This run uses the ASAP7 PDK with modified .lib files. The gates' delay, capacitance and power values were changed, so the results differ from those of the original ASAP7. The other PDK files (.lef, .gds, wire RC) are unchanged.

<file path="src/rtl/timer_ctrl.sv">
// Run controller for an external flex counter: latches a rollover value
// and a repetition count on start, enables the counter until that many
// rollover events have been seen, then pulses done for one cycle.
// Pause holds the counter and abort cancels the run. All status outputs
// are decoded from state or taken straight from registers.
module timer_ctrl #(
    parameter int unsigned NUM_BITS  = 4,
    parameter int unsigned REPS_BITS = 8
) (
    input  logic                 clk,
    input  logic                 nrst,
    input  logic                 start,
    input  logic                 abort,
    input  logic                 pause,
    input  logic [NUM_BITS-1:0]  period,
    input  logic [REPS_BITS-1:0] reps,
    input  logic                 rollover_flag,
    output logic                 clear,
    output logic                 count_enable,
    output logic [NUM_BITS-1:0]  rollover_val,
    output logic                 busy,
    output logic                 done,
    output logic [REPS_BITS-1:0] reps_left
);

    typedef enum logic [1:0] {
        IDLE,
        RUN,
        PAUSED,
        DONE
    } state_t;

    state_t state;
    state_t next_state;

    logic start_ok;
    logic last_event;

    assign start_ok   = start && (period != '0) && (reps != '0);
    assign last_event = rollover_flag && (reps_left == REPS_BITS'(1));

    // State register
    always_ff @(posedge clk or negedge nrst) begin
        if (!nrst) begin
            state <= IDLE;
        end else begin
            state <= next_state;
        end
    end

    // Next-state selection; abort overrides everything outside IDLE
    always_comb begin
        next_state = state;
        unique case (state)
            IDLE: begin
                if (start_ok) begin
                    next_state = RUN;
                end
            end
            RUN: begin
                if (abort) begin
                    next_state = IDLE;
                end else if (last_event) begin
                    next_state = DONE;
                end else if (pause) begin
                    next_state = PAUSED;
                end
            end
            PAUSED: begin
                if (abort) begin
                    next_state = IDLE;
                end else if (!pause) begin
                    next_state = RUN;
                end
            end
            DONE: begin
                next_state = IDLE;
            end
            default: begin
                next_state = IDLE;
            end
        endcase
    end

    // Moore output decode from state only
    always_comb begin
        clear        = 1'b0;
        count_enable = 1'b0;
        busy         = 1'b0;
        done         = 1'b0;
        unique case (state)
            IDLE:    clear        = 1'b1;
            RUN: begin
                count_enable = 1'b1;
                busy         = 1'b1;
            end
            PAUSED:  busy         = 1'b1;
            DONE:    done         = 1'b1;
            default: clear        = 1'b1;
        endcase
    end

    // Run parameters: latched on accepted start, repetition count consumed per event
    always_ff @(posedge clk or negedge nrst) begin
        if (!nrst) begin
            rollover_val <= '0;
            reps_left    <= '0;
        end else begin
            unique case (state)
                IDLE: begin
                    if (start_ok) begin
                        rollover_val <= period;
                        reps_left    <= reps;
                    end
                end
                RUN: begin
                    if (abort) begin
                        reps_left <= '0;
                    end else if (rollover_flag && (reps_left != '0)) begin
                        reps_left <= reps_left - REPS_BITS'(1);
                    end
                end
                PAUSED, DONE: begin
                    if (abort) begin
                        reps_left <= '0;
                    end
                end
                default: begin
                    reps_left <= '0;
                end
            endcase
        end
    end

endmodule

</file>
<file path="config.mk">
export PLATFORM = asap7
export DESIGN_NAME = timer_ctrl
export DESIGN_NICKNAME = d
export VERILOG_FILES = /design/src/rtl/timer_ctrl.sv
export SDC_FILE = /design/constraint.sdc
export NUM_CORES = 1
export LEC_CHECK = 0
export ABC_AREA = 0
export BUFFER_PORTS_ARGS = -buffer_cell BUFx3_ASAP7_75t_R
export CAP_MARGIN = 20
export CORE_MARGIN = 2.5
export CORE_UTILIZATION = 30
export CORNER = TC
export CTS_CLUSTER_SIZE = 25
export DETAILED_ROUTE_END_ITERATION = 8
export PLACE_DENSITY = 0.6
export SLEW_MARGIN = 10
export SYNTH_ARGS = -nofsm -noshare
export SYNTH_HDL_FRONTEND = slang
export SYNTH_SLANG_ARGS = --single-unit
export TC_NLDM_LIB_FILES = /design/modified/asap7sc7p5t_AO_RVT_TT_nldm_211120.lib /design/modified/asap7sc7p5t_INVBUF_RVT_TT_nldm_220122.lib /design/modified/asap7sc7p5t_OA_RVT_TT_nldm_211120.lib /design/modified/asap7sc7p5t_SIMPLE_RVT_TT_nldm_211120.lib /design/modified/asap7sc7p5t_SEQ_RVT_TT_nldm_220123.lib
</file>
<file path="constraint.sdc">
# times in ps, capacitances in fF
create_clock -name clk -period 320 [get_ports clk]
set_input_delay 64 -clock clk [delete_from_list [all_inputs] [get_ports clk]]
set_output_delay 64 -clock clk [all_outputs]
set_load 2 [all_outputs]
</file>
<file path="asap7_excerpts/config.mk">
# Some lines of asap7/config.mk
# A value set with ?= is a default, which the design's own settings replace.
export DONT_USE_CELLS          = *x1p*_ASAP7* *xp*_ASAP7*
export DONT_USE_CELLS          += SDF* ICG*
export MIN_ROUTING_LAYER       ?= M2
export MIN_CLK_ROUTING_LAYER   ?= M4
export MAX_ROUTING_LAYER       ?= M7
</file>
<file path="asap7_excerpts/tech.lef">
# Some lines of asap7/lef/asap7_tech_1x_201209.lef
LAYER M1
  TYPE ROUTING ;
  DIRECTION VERTICAL ;
  PITCH 0.036 ;
  WIDTH 0.018 ;
END M1
LAYER M2
  TYPE ROUTING ;
  DIRECTION HORIZONTAL ;
  WIDTH 0.018 ;
  PITCH 0.045 0.036 ;
END M2
LAYER M3
  TYPE ROUTING ;
  DIRECTION VERTICAL ;
  PITCH 0.036 ;
  WIDTH 0.018 ;
END M3
LAYER M4
  TYPE ROUTING ;
  DIRECTION HORIZONTAL ;
  PITCH 0.048 ;
  WIDTH 0.024 ;
END M4
LAYER M5
  TYPE ROUTING ;
  DIRECTION VERTICAL ;
  PITCH 0.048 ;
  WIDTH 0.024 ;
END M5
LAYER M6
  TYPE ROUTING ;
  DIRECTION HORIZONTAL ;
  PITCH 0.064 ;
  WIDTH 0.032 ;
END M6
LAYER M7
  TYPE ROUTING ;
  DIRECTION VERTICAL ;
  PITCH 0.064 ;
  WIDTH 0.032 ;
  TYPE ROUTING ;
  DIRECTION VERTICAL ;
END M7
# Some lines of asap7/lef/asap7sc7p5t_28_R_1x_220121a.lef
SITE asap7sc7p5t
  CLASS CORE ;
  SIZE 0.054 BY 0.270 ;
END asap7sc7p5t
</file>
<file path="asap7_excerpts/setRC.tcl">
# Some lines of asap7/setRC.tcl
# Resistance in kohm and capacitance in fF, per um of wire. Final timing uses extracted values instead.
set_layer_rc -layer M2 -resistance 4.62311E-02 -capacitance 1.84542E-01
set_layer_rc -layer M3 -resistance 3.63251E-02 -capacitance 1.53955E-01
set_layer_rc -layer M4 -resistance 2.03083E-02 -capacitance 1.89434E-01
set_layer_rc -layer M5 -resistance 1.93005E-02 -capacitance 1.71593E-01
set_layer_rc -layer M6 -resistance 1.18619E-02 -capacitance 1.76146E-01
set_layer_rc -layer M7 -resistance 1.25311E-02 -capacitance 1.47030E-01
set_wire_rc -signal -resistance 3.23151E-02 -capacitance 1.73323E-01
set_wire_rc -clock -resistance 5.13971E-02 -capacitance 1.44549E-01
</file>
<file path="asap7_excerpts/modified/cells.lib">
/* Modified .lib (not the original ASAP7 values) */
/* Excerpt of the modified library that the flow read. It holds, for a selection of cell families,
   the type with the most instances after synthesis of run 1. It also covers part of the worst setup
   path after layout of run 1. Some of that path's arcs have their delay table, with only the index
   points near the path's slews and loads. Where several tables fit an arc's edges, the slowest sets
   its delay; tables that set no delay on this path are left out. The other tables are samples, cut
   to their first index points. All files have the units and conditions of the first. Everything
   else is left out. */
/* /design/modified/asap7sc7p5t_AO_RVT_TT_nldm_211120.lib (modified) */
library (asap7sc7p5t_AO_RVT_TT_nldm_211120) {
  delay_model : table_lookup;
  capacitive_load_unit (1,ff);
  leakage_power_unit : "1pW";
  time_unit : "1ps";
  voltage_unit : "1V";
  nom_voltage : 0.7;
  lu_table_template (delay_template_7x7_x1) {
    variable_1 : input_net_transition;
    variable_2 : total_output_net_capacitance;
  }
  power_lut_template (power_template_7x7_x1) {
    variable_1 : input_transition_time;
    variable_2 : total_output_net_capacitance;
  }
  cell (AO32x1_ASAP7_75t_R) {
    area : 0.11664;
    leakage_power () {
      value : 147.496;
    }
    pin (Y) {
      direction : output;
      function : "(A1 * A2 * A3) + (B1 * B2)";
      timing () {
        related_pin : "A1";
        timing_sense : positive_unate;
        timing_type : combinational;
        cell_rise (delay_template_7x7_x1) {
          index_1 ("5, 10");
          index_2 ("0.72, 1.44, 2.88");
          values ( \
            "27.0418, 31.5268, 39.3848", \
            "28.6222, 33.1728, 41.0278" \
          );
        }
      }
      internal_power () {
        related_pin : "B2";
        when : "(!A1 * !A2 * !A3 * B1)";
        rise_power (power_template_7x7_x1) {
          index_1 ("5, 10, 20");
          index_2 ("0.72, 1.44, 2.88");
          values ( \
            "0.0862957, 0.0894256, 0.0926503", \
            "0.0841756, 0.0872693, 0.0905755", \
            "0.0809222, 0.083233, 0.0856766" \
          );
        }
      }
    }
    pin (A1) {
      direction : input;
      capacitance : 0.537567;
      rise_capacitance : 0.533407;
      fall_capacitance : 0.537567;
    }
    pin (A2) {
      direction : input;
      capacitance : 0.446053;
      rise_capacitance : 0.446053;
      fall_capacitance : 0.442105;
    }
    pin (A3) {
      direction : input;
      capacitance : 0.4979;
      rise_capacitance : 0.4979;
      fall_capacitance : 0.493325;
    }
    pin (B1) {
      direction : input;
      capacitance : 0.474065;
      rise_capacitance : 0.474065;
      fall_capacitance : 0.47405;
    }
    pin (B2) {
      direction : input;
      capacitance : 0.429212;
      rise_capacitance : 0.429212;
      fall_capacitance : 0.423157;
    }
  }
}
/* /design/modified/asap7sc7p5t_INVBUF_RVT_TT_nldm_220122.lib (modified) */
library (asap7sc7p5t_INVBUF_RVT_TT_nldm_211120) {
  lu_table_template (delay_template_7x7_x1) {
    variable_1 : input_net_transition;
    variable_2 : total_output_net_capacitance;
  }
  cell (BUFx6f_ASAP7_75t_R) {
    area : 0.1458;
    leakage_power () {
      value : 609.815;
    }
    pin (Y) {
      direction : output;
      function : "A";
      timing () {
        related_pin : "A";
        timing_sense : positive_unate;
        timing_type : combinational;
        cell_rise (delay_template_7x7_x1) {
          index_1 ("10, 20, 40");
          index_2 ("2.88, 5.76");
          values ( \
            "29.2274, 33.5288", \
            "35.1114, 39.3953", \
            "43.9843, 48.3994" \
          );
        }
        cell_fall (delay_template_7x7_x1) {
          index_1 ("40, 80");
          index_2 ("2.88, 5.76");
          values ( \
            "48.5472, 52.6921", \
            "63.3297, 67.8417" \
          );
        }
      }
    }
    pin (A) {
      direction : input;
      capacitance : 0.902153;
      rise_capacitance : 0.901267;
      fall_capacitance : 0.902153;
    }
  }
  cell (INVx1_ASAP7_75t_R) {
    area : 0.04374;
    leakage_power () {
      value : 70.5991;
    }
    pin (Y) {
      direction : output;
      function : "!A";
      timing () {
        related_pin : "A";
        timing_sense : negative_unate;
        timing_type : combinational;
        cell_rise (delay_template_7x7_x1) {
          index_1 ("5, 10, 20");
          index_2 ("0.72, 1.44, 2.88");
          values ( \
            "7.32158, 10.4317, 16.51", \
            "9.22132, 12.3129, 18.3517", \
            "12.2888, 16.1847, 22.4345" \
          );
        }
      }
    }
    pin (A) {
      direction : input;
      capacitance : 0.557935;
      rise_capacitance : 0.557935;
      fall_capacitance : 0.557682;
    }
  }
}
/* /design/modified/asap7sc7p5t_OA_RVT_TT_nldm_211120.lib (modified) */
library (asap7sc7p5t_OA_RVT_TT_nldm_211120) {
  lu_table_template (delay_template_7x7_x1) {
    variable_1 : input_net_transition;
    variable_2 : total_output_net_capacitance;
  }
  power_lut_template (power_template_7x7_x1) {
    variable_1 : input_transition_time;
    variable_2 : total_output_net_capacitance;
  }
  cell (OA21x2_ASAP7_75t_R) {
    area : 0.10206;
    leakage_power () {
      value : 266.733;
    }
    pin (Y) {
      direction : output;
      function : "(A1 * B) + (A2 * B)";
      timing () {
        related_pin : "A1";
        timing_sense : positive_unate;
        timing_type : combinational;
        cell_rise (delay_template_7x7_x1) {
          index_1 ("5, 10");
          index_2 ("1.44, 2.88, 5.76");
          values ( \
            "27.5557, 32.3736, 40.7359", \
            "29.5426, 34.3572, 42.7091" \
          );
        }
      }
      internal_power () {
        related_pin : "B";
        when : "(!A1 * A2)";
        rise_power (power_template_7x7_x1) {
          index_1 ("5, 10, 20");
          index_2 ("1.44, 2.88, 5.76");
          values ( \
            "0.211107, 0.221309, 0.231659", \
            "0.206607, 0.216501, 0.227116", \
            "0.201521, 0.206101, 0.21763" \
          );
        }
      }
    }
    pin (A1) {
      direction : input;
      capacitance : 0.499216;
      rise_capacitance : 0.49243;
      fall_capacitance : 0.499216;
    }
    pin (A2) {
      direction : input;
      capacitance : 0.526402;
      rise_capacitance : 0.525532;
      fall_capacitance : 0.526402;
    }
    pin (B) {
      direction : input;
      capacitance : 0.515389;
      rise_capacitance : 0.515389;
      fall_capacitance : 0.5086;
    }
  }
}
/* /design/modified/asap7sc7p5t_SIMPLE_RVT_TT_nldm_211120.lib (modified) */
library (asap7sc7p5t_SIMPLE_RVT_TT_nldm_211120) {
  lu_table_template (delay_template_7x7_x1) {
    variable_1 : input_net_transition;
    variable_2 : total_output_net_capacitance;
  }
  cell (AND4x1_ASAP7_75t_R) {
    area : 0.10206;
    leakage_power () {
      value : 114.238;
    }
    pin (Y) {
      direction : output;
      function : "(A * B * C * D)";
      timing () {
        related_pin : "A";
        timing_sense : positive_unate;
        timing_type : combinational;
        cell_rise (delay_template_7x7_x1) {
          index_1 ("5, 10");
          index_2 ("0.72, 1.44");
          values ( \
            "29.0578, 33.6092", \
            "30.3032, 34.8935" \
          );
        }
      }
    }
    pin (A) {
      direction : input;
      capacitance : 0.564889;
      rise_capacitance : 0.56379;
      fall_capacitance : 0.564889;
    }
    pin (B) {
      direction : input;
      capacitance : 0.524895;
      rise_capacitance : 0.524895;
      fall_capacitance : 0.514111;
    }
    pin (C) {
      direction : input;
      capacitance : 0.521839;
      rise_capacitance : 0.521839;
      fall_capacitance : 0.509285;
    }
    pin (D) {
      direction : input;
      capacitance : 0.53939;
      rise_capacitance : 0.53939;
      fall_capacitance : 0.527062;
    }
  }
  cell (NAND2x1_ASAP7_75t_R) {
    area : 0.08748;
    leakage_power () {
      value : 106.746;
    }
    pin (Y) {
      direction : output;
      function : "(!A) + (!B)";
      timing () {
        related_pin : "A";
        timing_sense : negative_unate;
        timing_type : combinational;
        cell_rise (delay_template_7x7_x1) {
          index_1 ("5, 10, 20");
          index_2 ("0.72, 1.44, 2.88");
          values ( \
            "15.2543, 19.6117, 28.1105", \
            "17.776, 22.2764, 30.7468", \
            "23.1535, 27.5691, 36.1445" \
          );
        }
      }
    }
    pin (A) {
      direction : input;
      capacitance : 0.901067;
      rise_capacitance : 0.901067;
      fall_capacitance : 0.868114;
    }
    pin (B) {
      direction : input;
      capacitance : 0.901201;
      rise_capacitance : 0.899847;
      fall_capacitance : 0.901201;
    }
  }
  cell (NOR2x1_ASAP7_75t_R) {
    area : 0.08748;
    leakage_power () {
      value : 76.3184;
    }
    pin (Y) {
      direction : output;
      function : "(!A * !B)";
      timing () {
        related_pin : "A";
        timing_sense : negative_unate;
        timing_type : combinational;
        cell_rise (delay_template_7x7_x1) {
          index_1 ("5, 10, 20");
          index_2 ("0.72, 1.44, 2.88");
          values ( \
            "19.0871, 24.8571, 36.224", \
            "22.1793, 27.9949, 39.4209", \
            "27.089, 33.5602, 45.0475" \
          );
        }
      }
    }
    pin (A) {
      direction : input;
      capacitance : 1.11151;
      rise_capacitance : 1.06975;
      fall_capacitance : 1.11151;
    }
    pin (B) {
      direction : input;
      capacitance : 1.12907;
      rise_capacitance : 1.12907;
      fall_capacitance : 1.12633;
    }
  }
  cell (OR2x2_ASAP7_75t_R) {
    area : 0.08748;
    leakage_power () {
      value : 154.692;
    }
    pin (Y) {
      direction : output;
      function : "(A) + (B)";
      timing () {
        related_pin : "A";
        timing_sense : positive_unate;
        timing_type : combinational;
        cell_rise (delay_template_7x7_x1) {
          index_1 ("5, 10, 20");
          index_2 ("1.44, 2.88, 5.76");
          values ( \
            "19.9984, 23.645, 30.1682", \
            "21.9053, 25.569, 32.0953", \
            "25.545, 29.1615, 35.685" \
          );
        }
      }
    }
    pin (A) {
      direction : input;
      capacitance : 0.582725;
      rise_capacitance : 0.569777;
      fall_capacitance : 0.582725;
    }
    pin (B) {
      direction : input;
      capacitance : 0.598879;
      rise_capacitance : 0.598879;
      fall_capacitance : 0.597493;
    }
  }
  cell (TIEHIx1_ASAP7_75t_R) {
    area : 0.04374;
    leakage_power () {
      value : 0.771613;
    }
    pin (H) {
      direction : output;
      function : "1";
    }
  }
  cell (XNOR2x2_ASAP7_75t_R) {
    area : 0.16038;
    leakage_power () {
      value : 371.363;
    }
    pin (Y) {
      direction : output;
      function : "(A * B) + (!A * !B)";
    }
    pin (A) {
      direction : input;
      capacitance : 1.00183;
      rise_capacitance : 0.997445;
      fall_capacitance : 1.00183;
    }
    pin (B) {
      direction : input;
      capacitance : 0.968558;
      rise_capacitance : 0.968558;
      fall_capacitance : 0.860843;
    }
  }
  cell (XOR2x2_ASAP7_75t_R) {
    area : 0.16038;
    pin (Y) {
      direction : output;
      function : "(A * !B) + (!A * B)";
      timing () {
        related_pin : "A";
        timing_sense : negative_unate;
        timing_type : combinational;
        when : "B";
        cell_rise (delay_template_7x7_x1) {
          index_1 ("10, 20, 40");
          index_2 ("1.44, 2.88");
          values ( \
            "46.9794, 52.2682", \
            "51.5052, 56.7376", \
            "58.7073, 63.992" \
          );
        }
      }
    }
    pin (A) {
      direction : input;
      capacitance : 0.948462;
      rise_capacitance : 0.864321;
      fall_capacitance : 0.948462;
    }
    pin (B) {
      direction : input;
      capacitance : 1.00119;
      rise_capacitance : 1.00119;
      fall_capacitance : 0.993267;
    }
  }
}
/* /design/modified/asap7sc7p5t_SEQ_RVT_TT_nldm_220123.lib (modified) */
library (asap7sc7p5t_SEQ_RVT_TT_nldm_220123) {
  lu_table_template (delay_template_7x7) {
    variable_1 : input_net_transition;
    variable_2 : total_output_net_capacitance;
  }
  power_lut_template (passive_power_template_7x1) {
    variable_1 : input_transition_time;
  }
  cell (DFFASRHQNx1_ASAP7_75t_R) {
    area : 0.37908;
    leakage_power () {
      value : 412.634;
    }
    pin (QN) {
      direction : output;
      function : "IQN";
      timing () {
        related_pin : "CLK";
        timing_sense : non_unate;
        timing_type : rising_edge;
        cell_fall (delay_template_7x7) {
          index_1 ("20, 40, 80");
          index_2 ("1.44, 2.88, 5.76");
          values ( \
            "102.411, 117.136, 138.895", \
            "111.589, 126.318, 148.083", \
            "124.902, 139.635, 161.407" \
          );
        }
      }
    }
    pin (CLK) {
      direction : input;
      capacitance : 0.490673;
      rise_capacitance : 0.490673;
      fall_capacitance : 0.488762;
      internal_power () {
        when : "(!D * !RESETN * !SETN * !QN)";
        rise_power (passive_power_template_7x1) {
          index_1 ("5, 10, 20");
          values ( \
            "0.403191, 0.398803, 0.391434" \
          );
        }
      }
    }
    pin (D) {
      direction : input;
      capacitance : 0.59538;
      rise_capacitance : 0.59538;
      fall_capacitance : 0.59228;
    }
    pin (RESETN) {
      direction : input;
      capacitance : 0.784177;
      rise_capacitance : 0.784177;
      fall_capacitance : 0.781563;
    }
    pin (SETN) {
      direction : input;
      capacitance : 1.14422;
      rise_capacitance : 1.14187;
      fall_capacitance : 1.14422;
    }
    ff (IQN,IQNN) {
      clear : "!SETN";
      clocked_on : "CLK";
      next_state : "!D";
      preset : "!RESETN";
    }
  }
}
</file>
(results with the modified .lib)
# Yosys cells after proc, flatten, opt, wreduce, memory -nomap -nowiden
# Cells that the tools add are included.
[op_classes]
add_sub_neg = 1
eq_ne = 9
mux = 16
reduce_logical = 13
[ops]
columns = ["op", "n"]
rows = [
  ["8-bit 2-to-1 mux", 4],
  ["8-bit case mux with 3 select lines", 1],
  ["8-bit nonzero test", 2],
  ["2-bit 2-to-1 mux", 6],
  ["8-bit by 1-bit == test with 1-bit output, second input constant", 1],
  ["2-bit case mux with 4 select lines", 1],
  ["8-bit by 1-bit subtractor with 8-bit output, second input constant", 1],
  ["3-bit inequality test, second input constant", 2],
  ["3-bit AND reduction", 2],
  ["2-bit == test, second input constant", 2],
  ["1-bit logical AND", 4],
  ["1-bit 2-to-1 mux", 4],
  ["2-bit inequality test, second input constant", 2],
  ["4-bit inequality test, second input constant", 1],
  ["4-bit nonzero test", 1],
  ["2-bit OR reduction", 2],
  ["2-bit by 1-bit == test with 1-bit output, second input constant", 1],
  ["2-bit logical NOT", 1],
  ["2-bit AND reduction", 1],
]
[totals]
register_bits = 14
inputBits = 18
output_inout_bits = 16
elab_cells = 42

# Longest topological paths before layout
# Gate-level depths: netlist of run 1.
[logic_depth]
depth_word = 5
depth_mapped = 7
mapped_depth_nobuf = 5

# Least setup slack after synthesis of run 1
# No wires, ideal clock.
[synth_timing]
kind = "register to register"
from = "register reps_left[0]"
to = "register reps_left[0]"
setup_time_ps = 33.0
t_arrival_ps = 331.5
required_time_ps = 287.0
setup_slack_ps = -44.5
path_stages_with_launch = 8
path_cell_list = "DFFASRHQNx1 BUFx6f AND4x1 AOI21x1 OA221x2 BUFx6f INVx2 OA21x2"
[synth_between]
elab_chain_cells = 4
word_cells_on_any_way = 8
[synth_lines]
columns = ["element", "line", "text"]
rows = [
  ["start, declared", "23", "output logic [REPS_BITS-1:0] reps_left"],
  ["start signal, assigned", "113", "reps_left <= reps;"],
  ["start signal, assigned", "120", "reps_left <= reps_left - REPS_BITS'(1);"],
  ["8-bit by 1-bit subtractor with 8-bit output / 8-bit nonzero test (equally long branches)", "120, 119", ""],
  ["8-bit 2-to-1 mux / 1-bit logical AND (equally long branches)", "119", "end else if (rollover_flag && (reps_left != '0)) begin"],
  ["8-bit 2-to-1 mux / 3-bit inequality test (equally long branches)", "--", ""],
  ["8-bit case mux with 3 select lines / 3-bit AND reduction (equally long branches)", "--", ""],
]
# Parallel ways exist; a longest one is shown, timed or not. The select of a mux whose other input is x is not followed.
# A chain may end at the register's enable or synchronous reset.

# Final worst setup path of run 1
[layout_timing]
from = "register state[0]"
to = "output port busy"
[layout_between]
elab_chain_cells = 3
word_cells_on_any_way = 4
[layout_lines]
columns = ["element", "line", "text"]
rows = [
  ["start, declared", "33", "state_t state;"],
  ["start signal, assigned", "47", "state <= next_state;"],
  ["2-bit == test / 2-bit by 1-bit == test with 1-bit output (equally long branches)", "91", "unique case (state)"],
  ["2-bit OR reduction (no source line) (*)", "--", ""],
  ["1-bit 2-to-1 mux (*)", "91", ""],
  ["end, declared", "21", "output logic busy,"],
]
# Every way passes the cells marked *; elsewhere a longest branch is shown, timed or not.

# Cells and area after synthesis of run 1, for the excerpt's cell types
[synth_cells_by_type]
columns = ["lib_cell", "n", "total_area_um2"]
rows = [
  ["INVx1", 17, 0.744],
  ["DFFASRHQNx1", 14, 5.307],
  ["AO32x1", 8, 0.933],
  ["OA21x2", 8, 0.816],
  ["OR2x2", 6, 0.525],
  ["AND4x1", 5, 0.510],
  ["NOR2x1", 5, 0.437],
  ["XNOR2x2", 3, 0.481],
  ["BUFx6f", 2, 0.292],
  ["NAND2x1", 2, 0.175],
  ["XOR2x2", 1, 0.160],
  ["TIEHIx1", 1, 0.044],
  ["types not in the excerpt (12)", 31, 3.164],
  ["total", 103, 13.589],
]

# Slew, load and delay along the final worst setup path of run 1
# Loads are pin plus wire capacitance. Wire resistance can move a delay away from a plain table lookup.
[layout_path_start]
kind = "register to output"
launch_clock_arrival_ps = 77.6
[layout_path_arcs]
columns = ["lib_cell", "arc", "edges", "input_wire_delay_ps", "input_transition_ps", "load_fF", "arc_delay_ps"]
rows = [
  ["DFFASRHQNx1", "CLK to QN", "rise to fall", 0.0, 46.8, 3.33, 131.8],
  ["BUFx6f", "A to Y", "fall to fall", 0.6, 67.9, 3.23, 59.3],
  ["XOR2x2", "A to Y", "fall to rise", 0.2, 19.0, 0.95, 49.3],
  ["BUFx6f", "A to Y", "rise to rise", 0.1, 14.6, 2.26, 30.9],
]
[layout_path_end]
t_arrival_ps = 350.1
required_time_ps = 256.0
setup_slack_ps = -94.1

(results with the modified .lib)
==> results.cfg, run 1 <==
[outcome]
status = finished, violations left
failed_checks = negative setup slack

[synth]
netlist_instances = 103
synth_comb_area_leader = compound AO/OA/AOI/OAI gates
synth_cell_type_count = 24
postSynthAreaPerCell_um2 = 0.132
ys_seq_elements = 14
synth_compound_area_frac = 0.273
yosys.area_share.adder = 0
yosysSeqAreaShare = 0.391
ys_warn_count = 1
yosys.area_share.simple = 0.195
syn_area_um2 = 13.6
synth-xor-area-share = 0.0472

[place]
routabilityCongestion = 0.487
place_ws_ps = -40.0
numPortBuffers = 33
dp.final_hpwl_um = 327
place_area_um2 = 19.8

[finish]
layout-drive-gt1-share = 0.599
antenna_cells = 0
postLayoutCoreUtil = 0.550
nets = 196
fin_area_um2 = 23.7
fillers = 235
area_growth_pct = 74.2

[detailed_routing]
drt_wl_total_um = 410
firstDrtPassIters = 3
drc_errors = 0
num_vias = 1270
viasPerCell = 5.64
wl_per_cell_um = 1.82
drt_iter0_drc = 45
ant_nets = 0

[global_routing]
grt_use_total = 0.0361
grt_pass1_wl_um = 620
grt_max_degree = 15
grt_pass1_vias = 1272
grt_remaining_overflow = 0

[flow_run]
drv_cap = 0

[sta]
finalCriticalPeriod_ps = 414
worstMarginPinSlew_ps = 114
skew_ps = 7.04
setup_slack_ps = -94.1
rsz0062_at_grt = yes
max_freq_ghz = 2.41
fin_crit_sh = 1.29
slew_violations = 0
fin_setup_tns_ps = -1095
finalSetupViolCount = 27
hold_viol = 0
relSlewSlack = 0.643

[clocking]
cts.path.max_buffers = 2
cts_buffers = 3
path_clk_slew_ps = 47
clock_latency_ps = 80
cts_tree = built
h-tree-depth = 1
clock-sinks = 14
root_buffer = BUFx2

[floorplan]
core_um2 = 43.0
ios = 34
die_x_um = 11.7
initial_core_util = 0.316
die_area_um2 = 138
fp.dieH_um = 11.7
num_rows = 24

[setup_path]
cp-startpoint = state[0]$_DFFE_PN0P_
required_ps = 256
rr_startpoint = state[0]$_DFFE_PN0P_
arrival_ps = 350
path_class = register to output pin
startpoint_type = register
end_kind = output pin
cp_max_fo = 3

[min_path]
hold_path_class = input pin to register
min_from = period[2]

[power_and_ir_drop]
power_density_mw_per_mm2 = 25400
leakagePower_nw = 28.9
vdd_ir_drop_max_mv = 4.39
[power by group]
part | leakage, nW | switching (mW) | internal, mW
clock network | 0.762 | 0.0175 | 0.0205
logic | 24.7 | 0.162 | 0.252
registers | 3.41 | 0.0200 | 0.131
total | 28.9 | 0.199 | 0.403
[flip-flops by register name (all words and copies together), names as in the netlist]
| register | flops |
|---|---|
| reps_left | 8 |
| rollover_val | 4 |
| state | 2 |
[final timing paths]
kind | end | slack, ps | cells after the start
worst max register to register | reps_left[7]$_DFFE_PN0P_ | -55 | 6
min in group asynchronous | reps_left[5]$_DFFE_PN0P_ | 33 | 3
worst min-delay path | rollover_val[2]$_DFFE_PN0P_ | 2 | 2
worst max-delay path | busy | -94 | 3
max in group asynchronous | rollover_val[3]$_DFFE_PN0P_ | 248 | 3
worst min register to register | reps_left[4]$_DFFE_PN0P_ | 126 | 2
[routing by layer]
metal  vias up  track usage  wire length [um]
M5           0       0.0131                19
M6           0            0                 0
M1         498            -                 -
M3          80       0.0723               202
M7           -            0                 0
M4          20       0.0269                49
M2         672       0.0638               139
[logic make-up after synthesis]
logic type             Yosys count
buffers and inverters           22
flip-flops                      14
AO/OA/AOI/OAI                   33
AND/OR/NAND/NOR                 29
XOR/XNOR                         4
other                            1
[area by class of cell]
class	count	area (um2)	area share
Inverter	18	1.09	0.0462
Timing Repair Buffer	60	7.19	0.304
Multi-Input combinational cell	67	7.65	0.323
Sequential cell	14	5.31	0.224
Tie cell	14	0.612	0.0259
Tap cell	48	1.40	0.0591
Clock buffer	4	0.423	0.0179
[metrics by stage]
| stage | std cells | power, mW | hold slack, ps |
|---|---|---|---|
| after global routing | 225 | 0.623 | 0.00865 |
| after detailed placement | 205 | 0.468 | 68.8 |
| after global placement | 205 | 0.466 | 68.2 |
| final | 225 | 0.602 | 2.33 |
| after floorplan | 116 | 0.361 | 29.7 |
| after CTS | 220 | 0.580 | 0.756 |
[cells in the final DEF, fill, tap and decap left out, types with 3 or more instances in the layout]
cell         netlist  routed
BUFx6f             2      34
BUFx3              0      23
DFFASRHQNx1       14      14
TIEHIx1            1      14
INVx1             17       8
AO32x1             8       8
OA21x2             8       8
AO21x1             7       7
OR2x2              6       6
BUFx2              2       6
INVx3              0       5
NOR2x2             0       4
AND4x1             5       4
OAI21x1            4       4
INVx4              0       3
OR4x1              3       3
AND3x1             3       3
XNOR2x2            3       3
[worst max-delay path, stage by stage, from the launching register on]
cell         delay (ps)
DFFASRHQNx1         132
BUFx6f               59
XOR2x2               49
BUFx6f               31
[repair_timing]
| action | in CTS | in global routing |
|---|---|---|
| endpoints found under the setup margin | 25 | 30 |
| cloned | 1 | 0 |
| setup buffers | 8 | 4 |
| gates resized for setup | 32 | 6 |
| endpoints found under the hold margin | 14 | 1 |
| pin swaps | 10 | 6 |
| hold buffers | 2 | 1 |
[synth_stat cells]
| library cell | count | area (um2) |
|---|---|---|
| XOR2x2 | 1 | 0.160 |
| AND4x1 | 5 | 0.510 |
| AOI21x1 | 2 | 0.233 |
| OA221x2 | 1 | 0.233 |
| OR3x1 | 2 | 0.175 |
| BUFx6f | 2 | 0.292 |
| NAND2x1 | 2 | 0.175 |
| DFFASRHQNx1 | 14 | 5.31 |
| BUFx2 | 2 | 0.146 |
| AO32x1 | 8 | 0.933 |
| AO21x1 | 7 | 0.612 |
| OR4x1 | 3 | 0.306 |
| INVx1 | 17 | 0.744 |
| AND2x2 | 3 | 0.262 |
| XNOR2x2 | 3 | 0.481 |
| OA21x2 | 8 | 0.816 |
| OR2x2 | 6 | 0.525 |
| OAI21x1 | 4 | 0.467 |
| OA211x2 | 1 | 0.117 |
| INVx2 | 1 | 0.0583 |
| NOR2x1 | 5 | 0.437 |
| TIEHIx1 | 1 | 0.0437 |
| AO22x2 | 2 | 0.292 |
| AND3x1 | 3 | 0.262 |
(Power assumes the default switching activity.)
==> run 2: changes to the inputs <==
BUFFER_PORTS_ARGS = default   (was -buffer_cell BUFx3_ASAP7_75t_R)
CAP_MARGIN = 15   (was 20)
DONT_BUFFER_PORTS = 1   (was default)
PLACE_DENSITY = 0.53   (was 0.6)
(results with the modified .lib)
==> run 2 against run 1 <==
The run still ends with negative setup slack unresolved. Clock skew decreased by 2.1 ps. Setup slack improved by 15 ps. Sequential share of layout area increased by 3.2 points. Highest routed layer unchanged.
==> results.cfg, run 2 (synthesis gave the netlist of run 1 again) <==
[outcome]
failed_checks = negative setup slack
status = finished, violations left

[setup_path]
reg2regPathDepth = 6
crit-reg2reg-capture = rollover_val[1]$_DFFE_PN0P_
rr_startpoint = state[1]$_DFFE_PN0P_
required_ps = 256
startpoint_type = register
arrival_ps = 335
path_class = register to output pin
end_kind = output pin
r2r_slack_ps = -39
cp_max_fo = 4

[detailed_routing]
firstDrtPassIters = 4
wl_per_cell_um = 2.04
drt_iter0_drc = 17
ant_nets = 0
viasPerCell = 5.84
drt_wl_total_um = 408
drc_errors = 0
num_vias = 1167

[finish]
fin_area_um2 = 20.7
antenna_cells = 0
nets = 172
largest_register_ffs = 8
layout-drive-gt1-share = 0.513
area_growth_pct = 52.2
reg_top3 = reps_left x8, rollover_val x4, state x2
largest-register = reps_left
final_cell_mix = 24 x BUFx6f, 15 x BUFx2, 14 x DFFASRHQNx1, 14 x TIEHIx1, 12 x INVx1
final_common_cell = BUFx6f
postLayoutCoreUtil = 0.481

[flow_run]
drv_cap = 0

[place]
place_ws_ps = -39.7
dp.final_hpwl_um = 313
routabilityCongestion = 0.513
place_area_um2 = 17.5
numPortBuffers = 0

[sta]
relSlewSlack = 0.625
rsz0062_at_grt = yes
finalCriticalPeriod_ps = 399
worstMarginPinSlew_ps = 120
max_freq_ghz = 2.50
setup_slack_ps = -79.2
fin_crit_sh = 1.25
hold_viol = 0
slew_violations = 0
skew_ps = 4.92
finalSetupViolCount = 22

[floorplan]
initial_core_util = 0.316
core_um2 = 43.0
num_rows = 24
die_area_um2 = 138
ios = 34
fp.dieH_um = 11.7
die_x_um = 11.7

[global_routing]
grt_pass1_wl_um = 630
grt_max_degree = 15
grt_remaining_overflow = 0
grt_pass1_vias = 1185
grt_use_total = 0.0369

[power_and_ir_drop]
vdd_ir_drop_max_mv = 3.40
leakagePower_nw = 22.2
pwr-share-clk = 0.047
pwr-share-comb = 0.655
switching_share = 0.351
power_frac_seq = 0.297
p_switching_uw = 185
power_density_mw_per_mm2 = 25500
power.internal_uw = 343

[min_path]
min_delay_path_depth = 2
whs_endpoint = rollover_val[3]$_DFFE_PN0P_
hold_path_class = input pin to register
min_from = period[3]

[clocking]
h-tree-depth = 1
clock_latency_ps = 78
cts_tree = built
path_clk_slew_ps = 45
cts_buffers = 3
root_buffer = BUFx2
clock-sinks = 14
cts.path.max_buffers = 2
## run 2: changes by cell type in the layout (fill, tap and decap cells not counted), moves of 2 or more
cell    delta
BUFx2      +9
BUFx3     -23
BUFx6f    -10
INVx1      +4
INVx2      -2
INVx3      -2
## run 2: worst max-delay path: stages (launching register included)
cell and delay, ps:
DFFASRHQNx1 136, BUFx6f 65, XOR2x2 56
## run 2: how the worst max path moves through the flow
stage               cells after the start                  endpoint                  from
floorplan                               6  reps_left[4]$_DFFE_PN0P_  state[1]$_DFFE_PN0P_
global placement                        5  reps_left[2]$_DFFE_PN0P_  state[1]$_DFFE_PN0P_
detailed placement                      5  reps_left[0]$_DFFE_PN0P_  state[1]$_DFFE_PN0P_
CTS                                     2                      busy  state[1]$_DFFE_PN0P_
global route                            3                     clear  state[1]$_DFFE_PN0P_
finish                                  2                      busy  state[1]$_DFFE_PN0P_
## run 2: per-stage QoR
stage | hold slack [ps] | cells | setup TNS [ps] | total power [mW]
finish | 4.32 | 200 | -789 | 0.527
global route | 0.170 | 200 | -1021 | 0.547
CTS | 0.262 | 196 | -663 | 0.511
detailed placement | 29.9 | 176 | -402 | 0.439
global placement | 29.9 | 176 | -372 | 0.436
floorplan | 29.7 | 116 | -329 | 0.361
## run 2: layout make-up
cell class | instances | area (um2)
fill | 235 | 22.4
multi-input combinational | 67 | 7.77
sequential | 14 | 5.31
timing repair buffer | 36 | 4.37
tap | 48 | 1.40
inverter | 18 | 1.01
tie | 14 | 0.612
clock buffer | 3 | 0.219
## run 2: timing repair
action	in CTS	in global routing
pin swaps	15	4
hold buffers	9	3
endpoints found under the setup margin	22	23
endpoints found under the hold margin	22	3
setup buffers	7	1
resized for setup	14	8
cloned	1	0
## run 2: power by group through the flow
stage / Sequential [mW] / Combinational (mW) / Clock [mW]
after detailed placement: 0.158 / 0.281 / 0
after floorplan: 0.155 / 0.206 / 0
after CTS: 0.154 / 0.332 / 0.0256
final: 0.157 / 0.346 / 0.0250
after global routing: 0.159 / 0.361 / 0.0268
after global placement: 0.158 / 0.279 / 0
## run 2: metal layers
layer | track usage | vias up | part of all wire | wire (um)
M1 | - | 449 | - | -
M2 | 0.0696 | 615 | 0.33 | 136
M3 | 0.0630 | 75 | 0.44 | 179
M4 | 0.0225 | 28 | 0.12 | 47
M5 | 0.0284 | 0 | 0.11 | 45
M6 | 0 | 0 | 0 | 0
M7 | 0 | - | 0 | 0
==> run 3: changes to the inputs <==
CORE_ASPECT_RATIO = 0.75   (was default)
(results with the modified .lib)
==> run 3 against run 2 <==
The flow still finishes with violations (negative setup slack). Maximum frequency grew 0.78%. Setup slack better by 3.1 ps. Total power up 7.1%. Die area rose by 0.50%. Sequential share of layout area fell by 1.1 points. Critical endpoint is now clear. Largest cell class unchanged. Highest routed layer unchanged.
==> results.cfg, run 3 (synthesis gave the netlist of run 1 again) <==
[flow_run]
drv_cap = 0

[clocking]
h-tree-depth = 1
clock_latency_ps = 79
cts_buffers = 3
root_buffer = BUFx2
path_clk_slew_ps = 49
cts_tree = built
clock-sinks = 14
cts.path.max_buffers = 2

[detailed_routing]
drt_iter0_drc = 20
firstDrtPassIters = 2
wl_per_cell_um = 2.15
viasPerCell = 6.47
drc_errors = 0
num_vias = 1300
ant_nets = 0
drt_wl_total_um = 433

[floorplan]
core_um2 = 41.7
die_x_um = 12.8
die_area_um2 = 138
num_rows = 20
initial_core_util = 0.326
fp.dieH_um = 10.8
ios = 34

[setup_path]
end_kind = output pin
crit-reg2reg-capture = reps_left[0]$_DFFE_PN0P_
rr_startpoint = state[0]$_DFFE_PN0P_
arrival_ps = 332
startpoint_type = register
r2r_slack_ps = -53
cp_max_fo = 4
reg2regPathDepth = 5
path_class = register to output pin
required_ps = 256

[power_and_ir_drop]
p_switching_uw = 194
pwr-share-comb = 0.658
leakagePower_nw = 25.0
power.internal_uw = 371
power_frac_seq = 0.274
vdd_ir_drop_max_mv = 5.87
power_density_mw_per_mm2 = 26100
switching_share = 0.344
pwr-share-clk = 0.068

[sta]
finalSetupViolCount = 25
rsz0062_at_grt = yes
setup_slack_ps = -76.1
finalCriticalPeriod_ps = 396
skew_ps = 5.61
worstMarginPinSlew_ps = 117
max_freq_ghz = 2.52
timing.hold.ws_ps = 2.98
fin_crit_sh = 1.24
relSlewSlack = 0.633
hold_viol = 0
slew_violations = 0
fin_setup_tns_ps = -971

[finish]
layout-drive-gt1-share = 0.547
nets = 180
reg_top3 = reps_left x8, rollover_val x4, state x2
final_common_cell = BUFx6f
antenna_cells = 0
largest_register_ffs = 8
area_growth_pct = 59.3
final_cell_mix = 29 x BUFx6f, 18 x BUFx2, 14 x DFFASRHQNx1, 14 x TIEHIx1, 10 x INVx1
fin_cells = 201
fin_area_um2 = 21.7
largest-register = reps_left

[global_routing]
grt_remaining_overflow = 0
grt_max_degree = 15
grt_use_total = 0.0376
grt_pass1_wl_um = 657
grt_pass1_vias = 1217

[min_path]
min_delay_path_depth = 2
hold_path_class = input pin to register
min_from = reps[7]
whs_endpoint = reps_left[7]$_DFFE_PN0P_

[place]
numPortBuffers = 0
routabilityCongestion = 0.505
dp.final_hpwl_um = 325
place_area_um2 = 17.7
dpl.cell_count = 171

[outcome]
status = finished, violations left
failed_checks = negative setup slack
## run 3: changes by cell type in the layout (fill, tap and decap cells not counted), sizes merged
cell,before,now
BUF,39,48
## run 3: worst max-delay path: stages (launching register included)
cell,delay [ps]
DFFASRHQNx1,135
NAND2x1,50
INVx1,24
BUFx6f,43
## run 3: routing by layer
metal | wire [um] | global-route usage
M5 | 39 | 0.0152
M6 | 0 | 0
M7 | 0 | 0
M4 | 55 | 0.0228
M2 | 149 | 0.0753
M3 | 188 | 0.0709
## run 3: stage by stage
| step | power [mW] | worst slack, ps | util |
|---|---|---|---|
| floorplan | 0.361 | -38.8 | - |
| global placement | 0.449 | -35.3 | 0.424 |
| detailed placement | 0.452 | -35.7 | 0.424 |
| CTS | 0.540 | -76.2 | 0.498 |
| global route | 0.582 | -87.3 | 0.519 |
| finish | 0.565 | -76.1 | 0.519 |
## run 3: repair_timing
item,4_1_cts,5_1_grt
pin swaps,10,4
cloned,1,0
endpoints found under the hold margin,24,2
endpoints found under the setup margin,25,25
hold buffers,13,2
resized for setup,21,7
setup buffers,7,5
## run 3: worst max path at each step
stage                          from                       end  depth (start not counted)
4_1_cts        state[1]$_DFFE_PN0P_                      busy                          2
5_1_grt        state[1]$_DFFE_PN0P_                     clear                          3
6_report       state[1]$_DFFE_PN0P_                     clear                          3
2_1_floorplan  state[1]$_DFFE_PN0P_  reps_left[4]$_DFFE_PN0P_                          6
3_5_place_dp   state[0]$_DFFE_PN0P_  reps_left[7]$_DFFE_PN0P_                          4
3_3_place_gp   state[1]$_DFFE_PN0P_  reps_left[7]$_DFFE_PN0P_                          5
## run 3: power by group through the flow
stage,Sequential [mW],Clock (mW),Combinational [mW]
global placement,0.157,0,0.292
detailed placement,0.158,0,0.294
finish,0.155,0.0385,0.372
CTS,0.152,0.0386,0.350
floorplan,0.155,0,0.206
global route,0.156,0.0397,0.386
## run 3: final cells by class
cell class	count	area [um2]
fillers	201	20.0
flip-flops and latches	14	5.31
inverters	18	1.11
multi-input cells	67	7.71
repair buffers	44	5.32
tie cells	14	0.612
clock buffers	4	0.423
well taps	40	1.17
